<file path="config.mk">
export PLATFORM = ihp-sg13g2
export DESIGN_NAME = biquad8_coeff_loader_flat
export DESIGN_NICKNAME = d
export VERILOG_FILES = /design/src/rtl/biquad8_coeff_loader_pkg.sv /design/src/rtl/biquad8_coeff_loader_if.sv /design/src/rtl/biquad8_coeff_loader.sv /design/src/flat_wrapper.sv
export SDC_FILE = /design/constraint.sdc
export NUM_CORES = 1
export LEC_CHECK = 0
export BUFFER_PORTS_ARGS = -buffer_cell sg13g2_buf_2
export CORE_ASPECT_RATIO = 1.75
export CORE_UTILIZATION = 53
export CTS_BUF_LIST = sg13g2_buf_4 sg13g2_buf_8 sg13g2_buf_16
export DETAILED_ROUTE_END_ITERATION = 10
export GPL_ROUTABILITY_DRIVEN = 0
export MAX_ROUTING_LAYER = Metal4
export PLACE_DENSITY = 0.83
export SLEW_MARGIN = 20
export SYNTH_ARGS = -nofsm -noshare
export SYNTH_HDL_FRONTEND = slang
export SYNTH_SLANG_ARGS = --single-unit
</file>
<file path="constraint.sdc">
create_clock -name wb_clk_i -period 1.4 [get_ports wb_clk_i]
set_input_delay 0.07 -clock wb_clk_i [delete_from_list [all_inputs] [get_ports wb_clk_i]]
set_output_delay 0.07 -clock wb_clk_i [all_outputs]
set_load 0.005 [all_outputs]
</file>
<file path="src/rtl/biquad8_coeff_loader_pkg.sv">
// Shared types and constants for the biquad8 coefficient loader:
// FSM states, program-word field positions and filter register offsets.
package biquad8_loader_pkg;

    typedef enum logic [2:0] {
        S_IDLE,
        S_FETCH,
        S_LATCH,
        S_WRITE,
        S_UPD,
        S_DONE,
        S_ERR
    } state_e;

    localparam int unsigned LAST_BIT   = 31;
    localparam int unsigned OFFSET_MSB = 30;
    localparam int unsigned OFFSET_LSB = 24;
    localparam int unsigned COEFF_BITS = 18;

    localparam logic [6:0] REG_UPDATE        = 7'h00;
    localparam logic [6:0] REG_FIR           = 7'h04;
    localparam logic [6:0] REG_IIR           = 7'h08;
    localparam logic [6:0] REG_INC           = 7'h0C;
    localparam logic [6:0] REG_POLEFIR_FIRST = 7'h10;
    localparam logic [6:0] REG_POLEFIR_LAST  = 7'h1C;

    function automatic logic [31:0] pack_coeff(input logic [COEFF_BITS-1:0] c);
        return {{(32-COEFF_BITS){1'b0}}, c};
    endfunction

endpackage

</file>
<file path="src/rtl/biquad8_coeff_loader_if.sv">
// WISHBONE master-side bus bundle between the loader and the filter bank interconnect.
interface biquad8_coeff_loader_if #(
    parameter int unsigned TGT_BITS = 4
);
    logic                  wbm_cyc_o;
    logic                  wbm_stb_o;
    logic                  wbm_we_o;
    logic [TGT_BITS+6:0]   wbm_adr_o;
    logic [31:0]           wbm_dat_o;
    logic [3:0]            wbm_sel_o;
    logic                  wbm_ack_i;
    logic                  wbm_err_i;
    logic                  wbm_rty_i;

    modport master (
        output wbm_cyc_o, wbm_stb_o, wbm_we_o, wbm_adr_o, wbm_dat_o, wbm_sel_o,
        input  wbm_ack_i, wbm_err_i, wbm_rty_i
    );

    modport slave (
        input  wbm_cyc_o, wbm_stb_o, wbm_we_o, wbm_adr_o, wbm_dat_o, wbm_sel_o,
        output wbm_ack_i, wbm_err_i, wbm_rty_i
    );
endinterface

</file>
<file path="src/rtl/biquad8_coeff_loader.sv">
// Replays a coefficient program from local memory as single WISHBONE writes
// into one biquad8 slot, optionally followed by an update-trigger write.
module biquad8_coeff_loader
    import biquad8_loader_pkg::*;
#(
    parameter int unsigned TGT_BITS      = 4,
    parameter int unsigned MEM_ADDR_BITS = 8,
    parameter int unsigned TIMEOUT       = 255,
    parameter int unsigned MAX_WORDS     = 64
) (
    input  logic                     wb_clk_i,
    input  logic                     wb_rst_i,
    input  logic                     start_i,
    input  logic [TGT_BITS-1:0]      target_i,
    input  logic [MEM_ADDR_BITS-1:0] prog_base_i,
    input  logic                     do_update_i,
    output logic                     busy_o,
    output logic                     done_o,
    output logic                     err_o,
    output logic                     mem_en_o,
    output logic [MEM_ADDR_BITS-1:0] mem_addr_o,
    input  logic [31:0]              mem_dat_i,
    biquad8_coeff_loader_if.master   wbm
);

    localparam int unsigned TMO_W = $clog2(TIMEOUT + 1);
    localparam int unsigned CNT_W = $clog2(MAX_WORDS + 1);
    localparam logic [TMO_W-1:0] TMO_LAST = TMO_W'(TIMEOUT - 1);
    localparam logic [CNT_W-1:0] CNT_MAX  = CNT_W'(MAX_WORDS);

    state_e                   state_q, state_d;
    logic [TGT_BITS-1:0]      tgt_q, tgt_d;
    logic [MEM_ADDR_BITS-1:0] addr_q, addr_d;
    logic                     upd_q, upd_d;
    logic                     last_q, last_d;
    logic [4:0]               off_q, off_d;
    logic [COEFF_BITS-1:0]    coeff_q, coeff_d;
    logic [CNT_W-1:0]         cnt_q, cnt_d;
    logic [TMO_W-1:0]         tmo_q, tmo_d;
    logic                     hold_q, hold_d;
    logic                     err_q, err_d;

    logic                     cyc, stb, we;
    logic [TGT_BITS+6:0]      adr;
    logic [31:0]              dat;

    // Offset bits [1:0] and the gap between offset and coefficient are don't-care.
    logic unused_bits;
    assign unused_bits = ^{mem_dat_i[OFFSET_LSB+1:OFFSET_LSB], mem_dat_i[OFFSET_LSB-1:COEFF_BITS]};

    always_ff @(posedge wb_clk_i) begin
        if (wb_rst_i) begin
            state_q <= S_IDLE;
            tgt_q   <= '0;
            addr_q  <= '0;
            upd_q   <= 1'b0;
            last_q  <= 1'b0;
            off_q   <= '0;
            coeff_q <= '0;
            cnt_q   <= '0;
            tmo_q   <= '0;
            hold_q  <= 1'b0;
            err_q   <= 1'b0;
        end else begin
            state_q <= state_d;
            tgt_q   <= tgt_d;
            addr_q  <= addr_d;
            upd_q   <= upd_d;
            last_q  <= last_d;
            off_q   <= off_d;
            coeff_q <= coeff_d;
            cnt_q   <= cnt_d;
            tmo_q   <= tmo_d;
            hold_q  <= hold_d;
            err_q   <= err_d;
        end
    end

    always_comb begin
        state_d    = state_q;
        tgt_d      = tgt_q;
        addr_d     = addr_q;
        upd_d      = upd_q;
        last_d     = last_q;
        off_d      = off_q;
        coeff_d    = coeff_q;
        cnt_d      = cnt_q;
        tmo_d      = tmo_q;
        hold_d     = hold_q;
        err_d      = err_q;
        mem_en_o   = 1'b0;
        mem_addr_o = '0;
        done_o     = 1'b0;
        cyc        = 1'b0;
        stb        = 1'b0;
        we         = 1'b0;
        adr        = '0;
        dat        = '0;

        case (state_q)
            S_IDLE: begin
                if (start_i) begin
                    tgt_d   = target_i;
                    addr_d  = prog_base_i;
                    upd_d   = do_update_i;
                    err_d   = 1'b0;
                    cnt_d   = '0;
                    state_d = S_FETCH;
                end
            end
            S_FETCH: begin
                mem_en_o   = 1'b1;
                mem_addr_o = addr_q;
                state_d    = S_LATCH;
            end
            S_LATCH: begin
                last_d  = mem_dat_i[LAST_BIT];
                off_d   = mem_dat_i[OFFSET_MSB:OFFSET_LSB+2];
                coeff_d = mem_dat_i[COEFF_BITS-1:0];
                cnt_d   = cnt_q + 1'b1;
                tmo_d   = '0;
                hold_d  = 1'b0;
                state_d = S_WRITE;
            end
            S_WRITE, S_UPD: begin
                cyc = 1'b1;
                we  = 1'b1;
                stb = !hold_q;
                if (state_q == S_UPD) begin
                    adr = {tgt_q, REG_UPDATE};
                    dat = 32'h1;
                end else begin
                    adr = {tgt_q, off_q, 2'b00};
                    dat = pack_coeff(coeff_q);
                end
                tmo_d  = tmo_q + 1'b1;
                hold_d = 1'b0;
                // Responses are ignored during the retry gap; the timeout keeps running.
                if (!hold_q && wbm.wbm_err_i) begin
                    state_d = S_ERR;
                end else if (!hold_q && wbm.wbm_ack_i) begin
                    tmo_d = '0;
                    if (state_q == S_UPD) begin
                        state_d = S_DONE;
                    end else if (last_q) begin
                        state_d = upd_q ? S_UPD : S_DONE;
                    end else if (cnt_q == CNT_MAX) begin
                        state_d = S_ERR;
                    end else begin
                        addr_d  = addr_q + 1'b1;
                        state_d = S_FETCH;
                    end
                end else if (tmo_q == TMO_LAST) begin
                    state_d = S_ERR;
                end else if (!hold_q && wbm.wbm_rty_i) begin
                    hold_d = 1'b1;
                end
            end
            S_DONE: begin
                done_o  = 1'b1;
                state_d = S_IDLE;
            end
            S_ERR: begin
                state_d = S_IDLE;
            end
            default: begin
                state_d = S_IDLE;
            end
        endcase

        if (state_d == S_ERR) begin
            err_d = 1'b1;
        end
    end

    assign busy_o        = (state_q != S_IDLE);
    assign err_o         = err_q;
    assign wbm.wbm_cyc_o = cyc;
    assign wbm.wbm_stb_o = stb;
    assign wbm.wbm_we_o  = we;
    assign wbm.wbm_adr_o = adr;
    assign wbm.wbm_dat_o = dat;
    assign wbm.wbm_sel_o = 4'hF;

endmodule

</file>
<file path="src/flat_wrapper.sv">
// flat-port wrapper written by rule: the top's interface ports become plain ports
module biquad8_coeff_loader_flat import biquad8_loader_pkg::*;
#(
    parameter int unsigned TGT_BITS      = 4,
    parameter int unsigned MEM_ADDR_BITS = 8,
    parameter int unsigned TIMEOUT       = 255,
    parameter int unsigned MAX_WORDS     = 64
)
  (wb_clk_i, wb_rst_i, start_i, target_i, prog_base_i, do_update_i, busy_o, done_o, err_o, mem_en_o, mem_addr_o, mem_dat_i, wbm_wbm_cyc_o, wbm_wbm_stb_o, wbm_wbm_we_o, wbm_wbm_adr_o, wbm_wbm_dat_o, wbm_wbm_sel_o, wbm_wbm_ack_i, wbm_wbm_err_i, wbm_wbm_rty_i);
  biquad8_coeff_loader_if #(.TGT_BITS(TGT_BITS)) wbm_i ();
  input  logic wb_clk_i;
  input  logic wb_rst_i;
  input  logic start_i;
  input  logic [TGT_BITS-1:0] target_i;
  input  logic [MEM_ADDR_BITS-1:0] prog_base_i;
  input  logic do_update_i;
  output logic busy_o;
  output logic done_o;
  output logic err_o;
  output logic mem_en_o;
  output logic [MEM_ADDR_BITS-1:0] mem_addr_o;
  input  logic [31:0] mem_dat_i;
  output wire logic [$bits(wbm_i.wbm_cyc_o)-1:0] wbm_wbm_cyc_o;
  output wire logic [$bits(wbm_i.wbm_stb_o)-1:0] wbm_wbm_stb_o;
  output wire logic [$bits(wbm_i.wbm_we_o)-1:0] wbm_wbm_we_o;
  output wire logic [$bits(wbm_i.wbm_adr_o)-1:0] wbm_wbm_adr_o;
  output wire logic [$bits(wbm_i.wbm_dat_o)-1:0] wbm_wbm_dat_o;
  output wire logic [$bits(wbm_i.wbm_sel_o)-1:0] wbm_wbm_sel_o;
  input wire logic [$bits(wbm_i.wbm_ack_i)-1:0] wbm_wbm_ack_i;
  input wire logic [$bits(wbm_i.wbm_err_i)-1:0] wbm_wbm_err_i;
  input wire logic [$bits(wbm_i.wbm_rty_i)-1:0] wbm_wbm_rty_i;
  assign wbm_wbm_cyc_o = wbm_i.wbm_cyc_o;
  assign wbm_wbm_stb_o = wbm_i.wbm_stb_o;
  assign wbm_wbm_we_o = wbm_i.wbm_we_o;
  assign wbm_wbm_adr_o = wbm_i.wbm_adr_o;
  assign wbm_wbm_dat_o = wbm_i.wbm_dat_o;
  assign wbm_wbm_sel_o = wbm_i.wbm_sel_o;
  assign wbm_i.wbm_ack_i = wbm_wbm_ack_i;
  assign wbm_i.wbm_err_i = wbm_wbm_err_i;
  assign wbm_i.wbm_rty_i = wbm_wbm_rty_i;
  biquad8_coeff_loader #(.TGT_BITS(TGT_BITS), .MEM_ADDR_BITS(MEM_ADDR_BITS), .TIMEOUT(TIMEOUT), .MAX_WORDS(MAX_WORDS)) u_core (.wb_clk_i(wb_clk_i), .wb_rst_i(wb_rst_i), .start_i(start_i), .target_i(target_i), .prog_base_i(prog_base_i), .do_update_i(do_update_i), .busy_o(busy_o), .done_o(done_o), .err_o(err_o), .mem_en_o(mem_en_o), .mem_addr_o(mem_addr_o), .mem_dat_i(mem_dat_i), .wbm(wbm_i));
endmodule
</file>
# Word level (Yosys, flattened, before mapping)
# Cells that the tools add are included.
dict set report totals {
  mem_bits_rw 0
  regBits 57
  latchBits 0
  romBits 0
  output_inout_bits 62
  memories 0
  input_bits 51
}
dict set report op_classes {
  magnitude_cmp 0
  n_div 0
  n_bitwise 0
  muxes 38
  add_sub_neg 3
  eq_ne 14
  reduce_logical 16
  multipliers 0
  n_shift 0
}
# cell n
set op_table {}
lappend op_table {{8-bit two-way mux} 9}
lappend op_table {{32-bit two-way mux} 1}
lappend op_table {{8-bit one-hot mux with 2 select lines} 2}
lappend op_table {{3-bit two-way mux} 7}
lappend op_table {{18-bit two-way mux} 1}
lappend op_table {{8-bit by 1-bit adder with 8-bit output, second input constant} 2}
lappend op_table {{7-bit two-way mux} 2}
lappend op_table {{7-bit one-hot mux with 2 select lines} 1}
lappend op_table {{1-bit two-way mux} 12}
lappend op_table {{3-bit one-hot mux with 4 select lines} 1}
lappend op_table {{11-bit two-way mux} 1}
lappend op_table {{2-bit inequality test, second input constant} 5}
lappend op_table {{2-bit nonzero test} 5}
lappend op_table {{3-bit equality test, second input constant} 3}
lappend op_table {{8-bit equality test, second input constant} 1}
lappend op_table {{7-bit by 1-bit adder with 7-bit output, second input constant} 1}
lappend op_table {{7-bit equality test, second input constant} 1}
lappend op_table {{7-bit AND reduction} 1}
lappend op_table {{3-bit by 2-bit equality test with 1-bit output, second input constant} 2}
lappend op_table {{2-bit AND reduction} 3}
lappend op_table {{3-bit by 1-bit equality test with 1-bit output, second input constant} 1}
lappend op_table {{1-bit logical AND} 3}
lappend op_table {{3-bit logical NOT} 1}
lappend op_table {{3-bit nonzero test} 1}
lappend op_table {{4 further kinds} 4}

# Logic depth before layout (Yosys ltp)
# Gate-level depths: netlist of run 1.
dict set report depth {
  word_depth 10
  ltp_mapped 8
  mapped_depth_nobuf 7
}

# Least setup slack after synthesis of run 1
# OpenSTA, ideal clock, no wires.
dict set report synth_path {
  kind {reg2reg}
  start {register u_core.cnt_q[2]}
  end {register u_core.err_q (netlist: u_core.err_o)}
  slack_ns 0.291
  t_arrival_ns 0.991
  required_ns 1.283
  path_buffers 0
  path_stages_with_launch 7
  setup_time_ns 0.117
  cell_sequence {dfrbpq_1 > nor4_2 > nand3_1 > nor4_2 > o21ai_1 > a221oi_1 > a21o_1}
}
dict set report synth_between {
  elab_chain_len 10
  word_cells_on_any_way 12
  classes_between {eq/ne (2); mux (7); reduce/logical (3)}
}
# element line
set synth_rtl {}
lappend synth_rtl {{start, declared} biquad8_coeff_loader.sv:38} ;# logic [CNT_W-1:0] cnt_q, cnt_d;
lappend synth_rtl {{start signal, assigned} biquad8_coeff_loader.sv:72} ;# cnt_q <= cnt_d;
lappend synth_rtl {{7-bit equality test (*)} biquad8_coeff_loader.sv:147} ;# end else if (cnt_q == CNT_MAX) begin
lappend synth_rtl {{3-bit two-way mux (*)} biquad8_coeff_loader.sv:147}
lappend synth_rtl {{3-bit two-way mux (*)} biquad8_coeff_loader.sv:145} ;# end else if (last_q) begin
lappend synth_rtl {{3-bit two-way mux (*)} biquad8_coeff_loader.sv:143} ;# if (state_q == S_UPD) begin
lappend synth_rtl {{3-bit two-way mux (*)} biquad8_coeff_loader.sv:141} ;# end else if (!hold_q && wbm.wbm_ack_i) begin
lappend synth_rtl {{3-bit two-way mux (*)} biquad8_coeff_loader.sv:139} ;# if (!hold_q && wbm.wbm_err_i) begin
lappend synth_rtl {{3-bit one-hot mux with 4 select lines (*)} biquad8_coeff_loader.sv:100} ;# case (state_q)
lappend synth_rtl {{3-bit equality test (*)} biquad8_coeff_loader.sv:171} ;# if (state_d == S_ERR) begin
lappend synth_rtl {{2-bit nonzero test (no source line)} -}
lappend synth_rtl {{2-bit AND reduction (no source line)} -}
lappend synth_rtl {{end signal, assigned} biquad8_coeff_loader.sv:75} ;# err_q <= err_d;
lappend synth_rtl {{end, declared} biquad8_coeff_loader.sv:41} ;# logic err_q, err_d;
# Every way passes the cells marked *; elsewhere a longest branch is shown, timed or not.
# A chain may end at the register's enable or synchronous reset.

# Final worst setup path of run 1
dict set report layout_path {
  start {register u_core.state_q[0]}
  end {output port wbm_wbm_dat_o[9]}
}
dict set report layout_between {
  elab_chain_len 3
  word_cells_on_any_way 5
  classes_between {eq/ne (2); mux (2); reduce/logical (1)}
}
# element line
set layout_rtl {}
lappend layout_rtl {{start, declared} biquad8_coeff_loader.sv:31} ;# state_e state_q, state_d;
lappend layout_rtl {{start signal, assigned} biquad8_coeff_loader.sv:65} ;# state_q <= state_d;
lappend layout_rtl {{3-bit equality test / 3-bit by 2-bit equality test with 1-bit output (equally long branches)} {biquad8_coeff_loader.sv:100, biquad8_coeff_loader.sv:129}}
lappend layout_rtl {{18-bit two-way mux / 2-bit OR reduction (equally long branches)} {biquad8_coeff_loader.sv:129, biquad8_coeff_loader.sv:100}}
lappend layout_rtl {{32-bit two-way mux (*)} biquad8_coeff_loader.sv:100}
lappend layout_rtl {{end, declared} flat_wrapper.sv:27} ;# output wire logic [$bits(wbm_i.wbm_dat_o)-1:0] wbm_wbm_dat_o;
# Marks and branches as above.

==> flow_summary.ini, run 1 <==
[detailed_routing]
routed_wl_mm = 14.67
wire_per_inst_um = 22.75
vias = 3525
detail-route-antenna-nets = 0
viasPerCell = 5.465
drc = 0
drt_iter0_drc = 240
drt_first_pass_iters = 5

[critical_path]
cp_slowest_cell = dfrbpq_2
cp_num_buf_inv = 2
crit_path_max_incr_delay_ps = 200
path_cells = nand2_1 > nor2_2 > buf_4 > and2_1 > buf_2
crit_required_ps = 1330
cp_top_family = simple AND/OR/NAND/NOR gates
critPathMaxFanout = 8
end_kind = output pin
critPathLaunchType = flop
cp.arrival_ps = 1240
path_class = reg2out

[layout]
instances_no_fill = 645
final_cell_mix = buf_2, nand2_1, tiehi
nNetsFinal = 691
final_core_util_pct = 81.61
mostFrequentLayoutCell = buf_2
drive_gt1_share_pct = 20.62
area_delta_synth_final_pct = 48.83
diodes = 0
final_cell_area_um2 = 8849

[power_and_ir_drop]
powerDensity_nw_per_um2 = 606.5
p_leak_nw = 201.5
ir_worst_vdd_v = 0.02217

[global_routing]
use_metal2_pct = 28.33
use_metal4_pct = 0.6982
overflow = 0
use_metal3_pct = 12.52
grt_pass1_vias = 3381
grt_busiest_layer = Metal2
grt_pass1_wl_mm = 22.33
track_usage_pct = 13.76
grt_max_degree = 17
antenna_found_initial = 0

[yosys]
synth.top_cells.by_area = dfrbpq_1, nand2_1, a21oi_1
synth_area_per_cell_um2 = 14.54
synth_cell_types = 32
synth-seq-area-share_pct = 46.96
synth_top_area_cell = dfrbpq_1
synth_top_area_share_pct = 46.96
yosys_warnings = 1
ys_ff_latch = 57
synth_area_um2 = 5946
ys.flop_type = dfrbpq_1
synthCells = 409

[timing]
fmaxAchievable_ghz = 0.7643
hold_ws_ps = 55.61
setup_ws_ps = 91.66
grt_setup_unrepaired = true
setup_viol = 0
worst_slew_pin_slew_ps = 324.3
fin_skew_ps = 6.384
min_period_ps = 1308
max_slew_margin_pct = 87.07
drv_fanout = 1
fin_crit_sh_pct = 93.45
hold_viol = 0
maxSlewViolCount = 0

[floorplan]
die_y_um = 175.1
row_count = 36
io_pins = 113
core_um2 = 10840
n_tap_cell = 0
die_x_um = 115.1
initial_utilization_pct = 54.84
die_area_um2 = 20150

[clocking]
clk_latency_ps = 450
cts-htree-levels = 4
cts.sinks = 57
clockBufferDepth = 2
path_clk_slew_ps = 30
cts_tree = done
root_buffer = buf_4
cts_buffers = 17

[outcome]
status = finished, violations left
violations = max-fanout violations

[worst_hold_path]
hold_path_class = in2reg

[run]
cap_violations = 0

[placement]
placed_cells = 560
dpl_worst_slack_ps = 110.1
io_buffers = 84
dpl-instance-area_um2 = 7125
dp_hpwl_mm = 9.989
[metrics by stage]
| step | setup TNS (ps) | power, mW |
|---|---|---|
| after floorplan | 0 | 2.710 |
| after global placement | 0 | 2.825 |
| after detailed placement | 0 | 2.841 |
| after CTS | 0 | 5.330 |
| after global routing | -116.5 | 5.554 |
| final | 0 | 5.367 |
[area by class of cell]
type	instances	area [um2]
clock buffer	17	740.3
clock inverter	7	38.10
fill	408	1994
inverter	10	59.88
multi-input combinational	296	2716
sequential	57	2798
tie	77	558.8
timing repair buffer	181	1938
[flip-flops by register name, summed over array words and instances (netlist names)]
name / count
u_core.coeff_q: 18
u_core.hold_q: 1
u_core.tmo_q: 8
u_core.addr_q: 8
u_core.tgt_q: 4
u_core.off_q: 5
u_core.last_q: 1
u_core.upd_q: 1
u_core.cnt_q: 7
u_core.state_q: 3
u_core.err_o: 1
[synthesized netlist by cell type, types with 4 or more instances]
| master | count |
|---|---|
| a21o_1 | 8 |
| nand2_1 | 73 |
| nand4_1 | 6 |
| o21ai_1 | 23 |
| a21oi_1 | 57 |
| nor2_1 | 28 |
| nor3_1 | 10 |
| and2_1 | 47 |
| buf_2 | 5 |
| inv_1 | 9 |
| buf_4 | 4 |
| a22oi_1 | 4 |
| dfrbpq_1 | 57 |
| nand3_1 | 6 |
| nand3b_1 | 9 |
| buf_1 | 33 |
[what timing repair did]
action,CTS,global route
hold buffers,41,0
cloned,0,0
endpoints found under the setup margin,37,51
resized for setup,13,17
setup buffers,6,15
pin swaps,1,5
endpoints found under the hold margin,48,0
[final timing paths]
kind	startpoint	end	slack (ps)	cells after the start
setup / recovery	u_core.state_q[0]	wbm_wbm_dat_o[9]	90	5
hold / removal	wbm_wbm_err_i	u_core.state_q[0]	60	5
setup reg to reg	u_core.state_q[0]	u_core.tmo_q[7]	90	8
hold reg to reg	u_core.coeff_q[16]	u_core.coeff_q[16]	290	2
[cell families (layout without fill, tap and decap cells)]
logic type | Yosys count | count (layout) | share of synthesized area, %
AO/OA/AOI/OAI | 96 | 96 | 15.62
other | 2 | 77 | 0.2441
flip-flops | 57 | 57 | 46.96
buffers and inverters | 54 | 215 | 7.507
AND/OR/NAND/NOR | 196 | 196 | 28.50
multiplexers | 3 | 3 | 0.9155
XOR/XNOR | 1 | 1 | 0.2441
[tightest hold or removal path: cells and delay by family]
kind	cells	cell delay (ps)
AO/OA/AOI/OAI	2	170
AND/OR/NAND/NOR	2	150
buffers and inverters	1	70
[layer usage]
layer	vias to the layer above	wire [um]
Metal5	-	0
Metal4	0	1053
Metal3	153	5202
Metal2	1582	8418
Metal1	1790	-
[where the power goes]
group          internal, mW  switching [mW]
Clock                  1.76           0.634
Sequential             2.34          0.0465
Combinational         0.270           0.321
Power figures use the tool's default switching activity.
==> inputs of run 2 (changes only) <==
==> constraint.sdc (replaced) <==
create_clock -name wb_clk_i -period 1.4 [get_ports wb_clk_i]
set_input_delay 0 -clock wb_clk_i [delete_from_list [all_inputs] [get_ports wb_clk_i]]
set_output_delay 0 -clock wb_clk_i [all_outputs]
set_load 0.005 [all_outputs]
==> run 2 against run 1 <==
Effect of this change:
- the run still ends with max-fanout violations unresolved
- highest routed layer unchanged
- count of clock-buffer cells in the layout did not move
- final cell count fell by 1.4%
- critical path depth rose by 4
- largest power group is now clock
==> flow_summary.ini, run 2 (same netlist as run 1, synthesis figures left out) <==
[detailed_routing]
drc = 0
detail-route-antenna-nets = 0
viasPerCell = 5.530
vias = 3517
wire_per_inst_um = 23.51
routed_wl_mm = 14.96
drt_first_pass_iters = 4
drt_iter0_drc = 220

[global_routing]
use_metal3_pct = 12.37
grt_pass1_vias = 3358
grt_busiest_layer = Metal2
grt_pass1_wl_mm = 22.79
antenna_found_initial = 0
track_usage_pct = 14.15
overflow = 0
use_metal4_pct = 0.2703
grt_max_degree = 17
use_metal2_pct = 30.18

[timing]
setup_viol = 0
fin_skew_ps = 10.60
max_slew_margin_pct = 86.77
worst_slew_pin_slew_ps = 331.8
setup_ws_ps = 15.16
min_period_ps = 1385
fin_crit_sh_pct = 98.92
fin_setup_tns_ps = 0
fmaxAchievable_ghz = 0.7221
maxSlewViolCount = 0
grt_setup_unrepaired = true
hold_viol = 0
drv_fanout = 1

[placement]
dp_hpwl_mm = 9.936
dpl-instance-area_um2 = 7112
dpl_worst_slack_ps = 119.3
io_buffers = 84
placed_cells = 558

[floorplan]
initial_utilization_pct = 54.84
core_um2 = 10840
die_x_um = 115.1
n_tap_cell = 0
die_y_um = 175.1
row_count = 36
die_area_um2 = 20150
io_pins = 113

[critical_path]
critPathMostFrequentCell = buf_1
path_class = reg2reg
end_kind = flop
path_cells = buf_2 > buf_1 > buf_1 > nand3b_1 > a21oi_1 > a221oi_1 > o21ai_1 > nor3_1 > a21o_1
critPathLaunchType = flop
critPathMaxFanout = 4
crit_path_max_incr_delay_ps = 200
cp.arrival_ps = 1730
ff2ff_path_depth = 9
cp_slowest_cell = dfrbpq_2
crit_required_ps = 1750

[clocking]
cts_tree = done
root_buffer = buf_4
cts_buffers = 17
clockBufferDepth = 2
path_clk_slew_ps = 30
cts-htree-levels = 4
clk_latency_ps = 460
cts.sinks = 57

[power_and_ir_drop]
ir_worst_vdd_v = 0.007744
powerDensity_nw_per_um2 = 611.0
p_leak_nw = 203.7

[layout]
mostFrequentLayoutCell = buf_2
diodes = 0
instances_no_fill = 636
final_cell_mix = buf_2, nand2_1, tiehi
drive_gt1_share_pct = 20.75
nNetsFinal = 682
top_register = u_core.coeff_q
largest_reg_flops = 18
reg_top3 = u_core.coeff_q x18, u_core.addr_q x8, u_core.tmo_q x8
final_cell_area_um2 = 8782
area_delta_synth_final_pct = 47.70

[outcome]
status = finished, violations left
violations = max-fanout violations

[worst_hold_path]
worstHoldPathCells = 4
hold_path_class = in2reg

[run]
cap_violations = 0
==> run 2: changes by cell type in the layout (fill, tap and decap cells not counted) <==
cell / previous run / this run
and2_2: 2 / 1
nor3_2: 1 / 2
nand2_1: 73 / 72
nor3_1: 9 / 8
buf_4: 4 / 3
dlygate4sd3_1: 41 / 42
and2_1: 45 / 46
buf_1: 42 / 31
nand2_2: 0 / 1
nor2_2: 6 / 4
buf_8: 4 / 3
dlygate4sd2_1: 0 / 1
nor2_1: 25 / 27
buf_2: 91 / 93
==> run 2: layout make-up <==
cell class                 instances  area (um2)
clock inverter                     7       38.10
timing repair buffer             172        1869
fill                             428        2061
clock buffer                      17       740.3
sequential                        57        2798
inverter                          10       59.88
tie                               77       558.8
multi-input combinational        296        2718
==> run 2: path summary, 6_finish.rpt <==
path	from	to	slack [ps]
max reg2reg	u_core.state_q[0]	u_core.err_o	20
min reg2reg	u_core.coeff_q[9]	u_core.coeff_q[9]	300
max	u_core.state_q[0]	u_core.err_o	20
min	mem_dat_i[28]	u_core.off_q[2]	90
==> run 2: report_power, final <==
group | internal [mW] | switching (mW) | total (mW)
logic | 0.259 | 0.324 | 0.583
registers | 2.34 | 0.0481 | 2.39
clock network | 1.76 | 0.635 | 2.40
==> run 2: routing by layer <==
| metal | wire length [um] | up-vias |
|---|---|---|
| Metal5 | 0 | - |
| Metal4 | 795 | 0 |
| Metal3 | 5170 | 141 |
| Metal2 | 8989 | 1604 |
| Metal1 | - | 1772 |
==> run 2: through the flow <==
step / hold WS, ps / total power [mW] / utilization, %
floorplan: 105.8 / 2.710 / -
detailed placement: 173.7 / 2.841 / 65.60
global route: 58.50 / 5.546 / 80.99
CTS: 62.76 / 5.337 / 79.89
finish: 87.82 / 5.366 / 80.99
global placement: 168.8 / 2.824 / 65.60
==> run 2: worst max-delay path: cells and delay by family (launching register included) <==
kind | cells | cell delay (ps)
buffers and inverters | 3 | 340
AOI/OAI and AO/OA | 4 | 480
DFF | 1 | 200
and+or+nand+nor | 2 | 250
==> run 2: what timing repair did <==
item	in CTS	in global routing
setup buffers	4	7
resized for setup	13	15
setup endpoints to repair	27	47
cloned	0	0
pin swaps	1	4
hold endpoints to repair	51	0
hold buffers	43	0
==> inputs of run 3 (changes only) <==
- CORE_UTILIZATION: 53 -> 39
- PLACE_DENSITY: 0.83 -> 0.63
==> run 3 against run 2 <==
Effect of this change:
- the flow still finishes with violations (max-fanout violations)
- non-clock buffer count shrank 10
- total power is 2.2% lower
- via count is 8.6% lower
- worst hold slack worse by 57 ps
- utilization decreased by 23 points
- routed wire length down 12%
- first-iteration DRC count is 12% lower
- maximum frequency up 7.7%
- setup slack gained 99 ps
- final cell count shrank 1.6%
- global-route usage decreased by 3.9 points
- sequential cell count unchanged
- critical endpoint unchanged
- highest routed layer unchanged
==> flow_summary.ini, run 3 (same netlist as run 1, synthesis figures left out) <==
[layout]
largest_reg_flops = 18
top_register = u_core.coeff_q
reg_top3 = u_core.coeff_q x18, u_core.addr_q x8, u_core.tmo_q x8
diodes = 0
mostFrequentLayoutCell = buf_2
instances_no_fill = 626
area_delta_synth_final_pct = 44.34
drive_gt1_share_pct = 18.85
final_core_util_pct = 58.35
nNetsFinal = 672
final_cell_mix = buf_2, nand2_1, tiehi

[timing]
fin_crit_sh_pct = 91.85
min_period_ps = 1286
fin_setup_tns_ps = 0
max_slew_margin_pct = 91.38
fmaxAchievable_ghz = 0.7777
fin_skew_ps = 3.352
worst_slew_pin_slew_ps = 216.1
hold_viol = 0
drv_fanout = 1
grt_setup_unrepaired = false
setup_viol = 0
maxSlewViolCount = 0

[detailed_routing]
drt_first_pass_iters = 4
vias = 3215
viasPerCell = 5.136
drc = 0
detail-route-antenna-nets = 0
drt_iter0_drc = 194
wire_per_inst_um = 21.03
routed_wl_mm = 13.17

[clocking]
path_clk_slew_ps = 30
root_buffer = buf_8
cts_tree = done
cts_buffers = 17
clockBufferDepth = 2
postCtsSetupBuffers = 0
cts-htree-levels = 4
clk_latency_ps = 290
cts.sinks = 57

[critical_path]
crit_path_max_incr_delay_ps = 220
cp_slowest_cell = dfrbpq_1
path_cells = nor4_2 > nand3_1 > nor4_2 > o21ai_1 > a221oi_1 > a21o_1
crit_required_ps = 1570
cp_top_family = simple AND/OR/NAND/NOR gates
critPathMaxFanout = 5
cp.arrival_ps = 1460
end_kind = flop
critPathMostFrequentCell = nor4_2
path_class = reg2reg
cp_num_buf_inv = 0
critPathLaunchType = flop

[outcome]
violations = max-fanout violations
status = finished, violations left

[placement]
placed_cells = 564
io_buffers = 84
dp_hpwl_mm = 10.15

[global_routing]
track_usage_pct = 10.26
overflow = 0
antenna_found_initial = 0
grt_max_degree = 17
grt_pass1_wl_mm = 21.07
grt_pass1_vias = 3322

[worst_hold_path]
hold_path_class = in2reg

[floorplan]
die_y_um = 198.3
die_x_um = 128.3
initial_utilization_pct = 40.43
n_tap_cell = 0
core_um2 = 14710
die_area_um2 = 25450
io_pins = 113
row_count = 42

[run]
cap_violations = 0

[power_and_ir_drop]
ir_worst_vdd_v = 0.01026
power_mw = 5.246
powerDensity_nw_per_um2 = 611.3
p_leak_nw = 436.7
run 3: cell count changes in the layout (fill, tap and decap cells not counted), moves of 2 or more:
cell | before | now
nor3_1 | 8 | 10
buf_4 | 3 | 1
nor3_2 | 2 | 0
dfrbpq_2 | 3 | 0
dlygate4sd3_1 | 42 | 38
buf_8 | 3 | 1
buf_2 | 93 | 91
dfrbpq_1 | 54 | 57
run 3: worst min-delay path: stages:
cell and delay (ps):
buf_2 70, o21ai_1 80, nand4_1 60, a21oi_1 60
run 3: area by class of cell:
type                    instances  area (um2)
flip-flops and latches         57        2792
fillers                       820        6125
inverters                      10       56.25
tie cells                      77       558.8
multi-input cells             296        2694
repair buffers                162        1693
clock inverters                 7       38.10
clock buffers                  17       749.3
run 3: final timing paths:
| check | startpoint | end | slack [ps] | cells after the start |
|---|---|---|---|---|
| worst min register to register | u_core.coeff_q[8] | u_core.coeff_q[8] | 290 | 2 |
| worst min-delay path | wbm_wbm_err_i | u_core.hold_q | 30 | 4 |
| worst max register to register | u_core.cnt_q[2] | u_core.err_o | 110 | 6 |
| worst max-delay path | u_core.cnt_q[2] | u_core.err_o | 110 | 6 |
run 3: routing by layer:
layer | part of all wire [%] | routed length, um | global-route usage, %
Metal2 | 57 | 7482 | 20.01
Metal5 | 0 | 0 | -
Metal3 | 41 | 5428 | 10.66
Metal4 | 1.9 | 256 | 0
run 3: repair_timing:
item,4_1_cts,5_1_grt
endpoints found under the setup margin,0,21
resized for setup,0,6
hold buffers,38,0
endpoints found under the hold margin,41,0
run 3: per-stage QoR:
stage	cell area, um2	worst slack [ps]	hold slack, ps
floorplan	6490	291.3	105.8
global placement	7163	141.9	168.4
detailed placement	7163	116.0	173.2
CTS	8571	26.13	12.78
global route	8582	9.210	16.54
finish	8582	114.1	30.57
run 3: where the power goes:
| group | internal, mW | switching (mW) |
|---|---|---|
| clock network | 1.72 | 0.619 |
| registers | 2.34 | 0.0491 |
| logic | 0.228 | 0.287 |
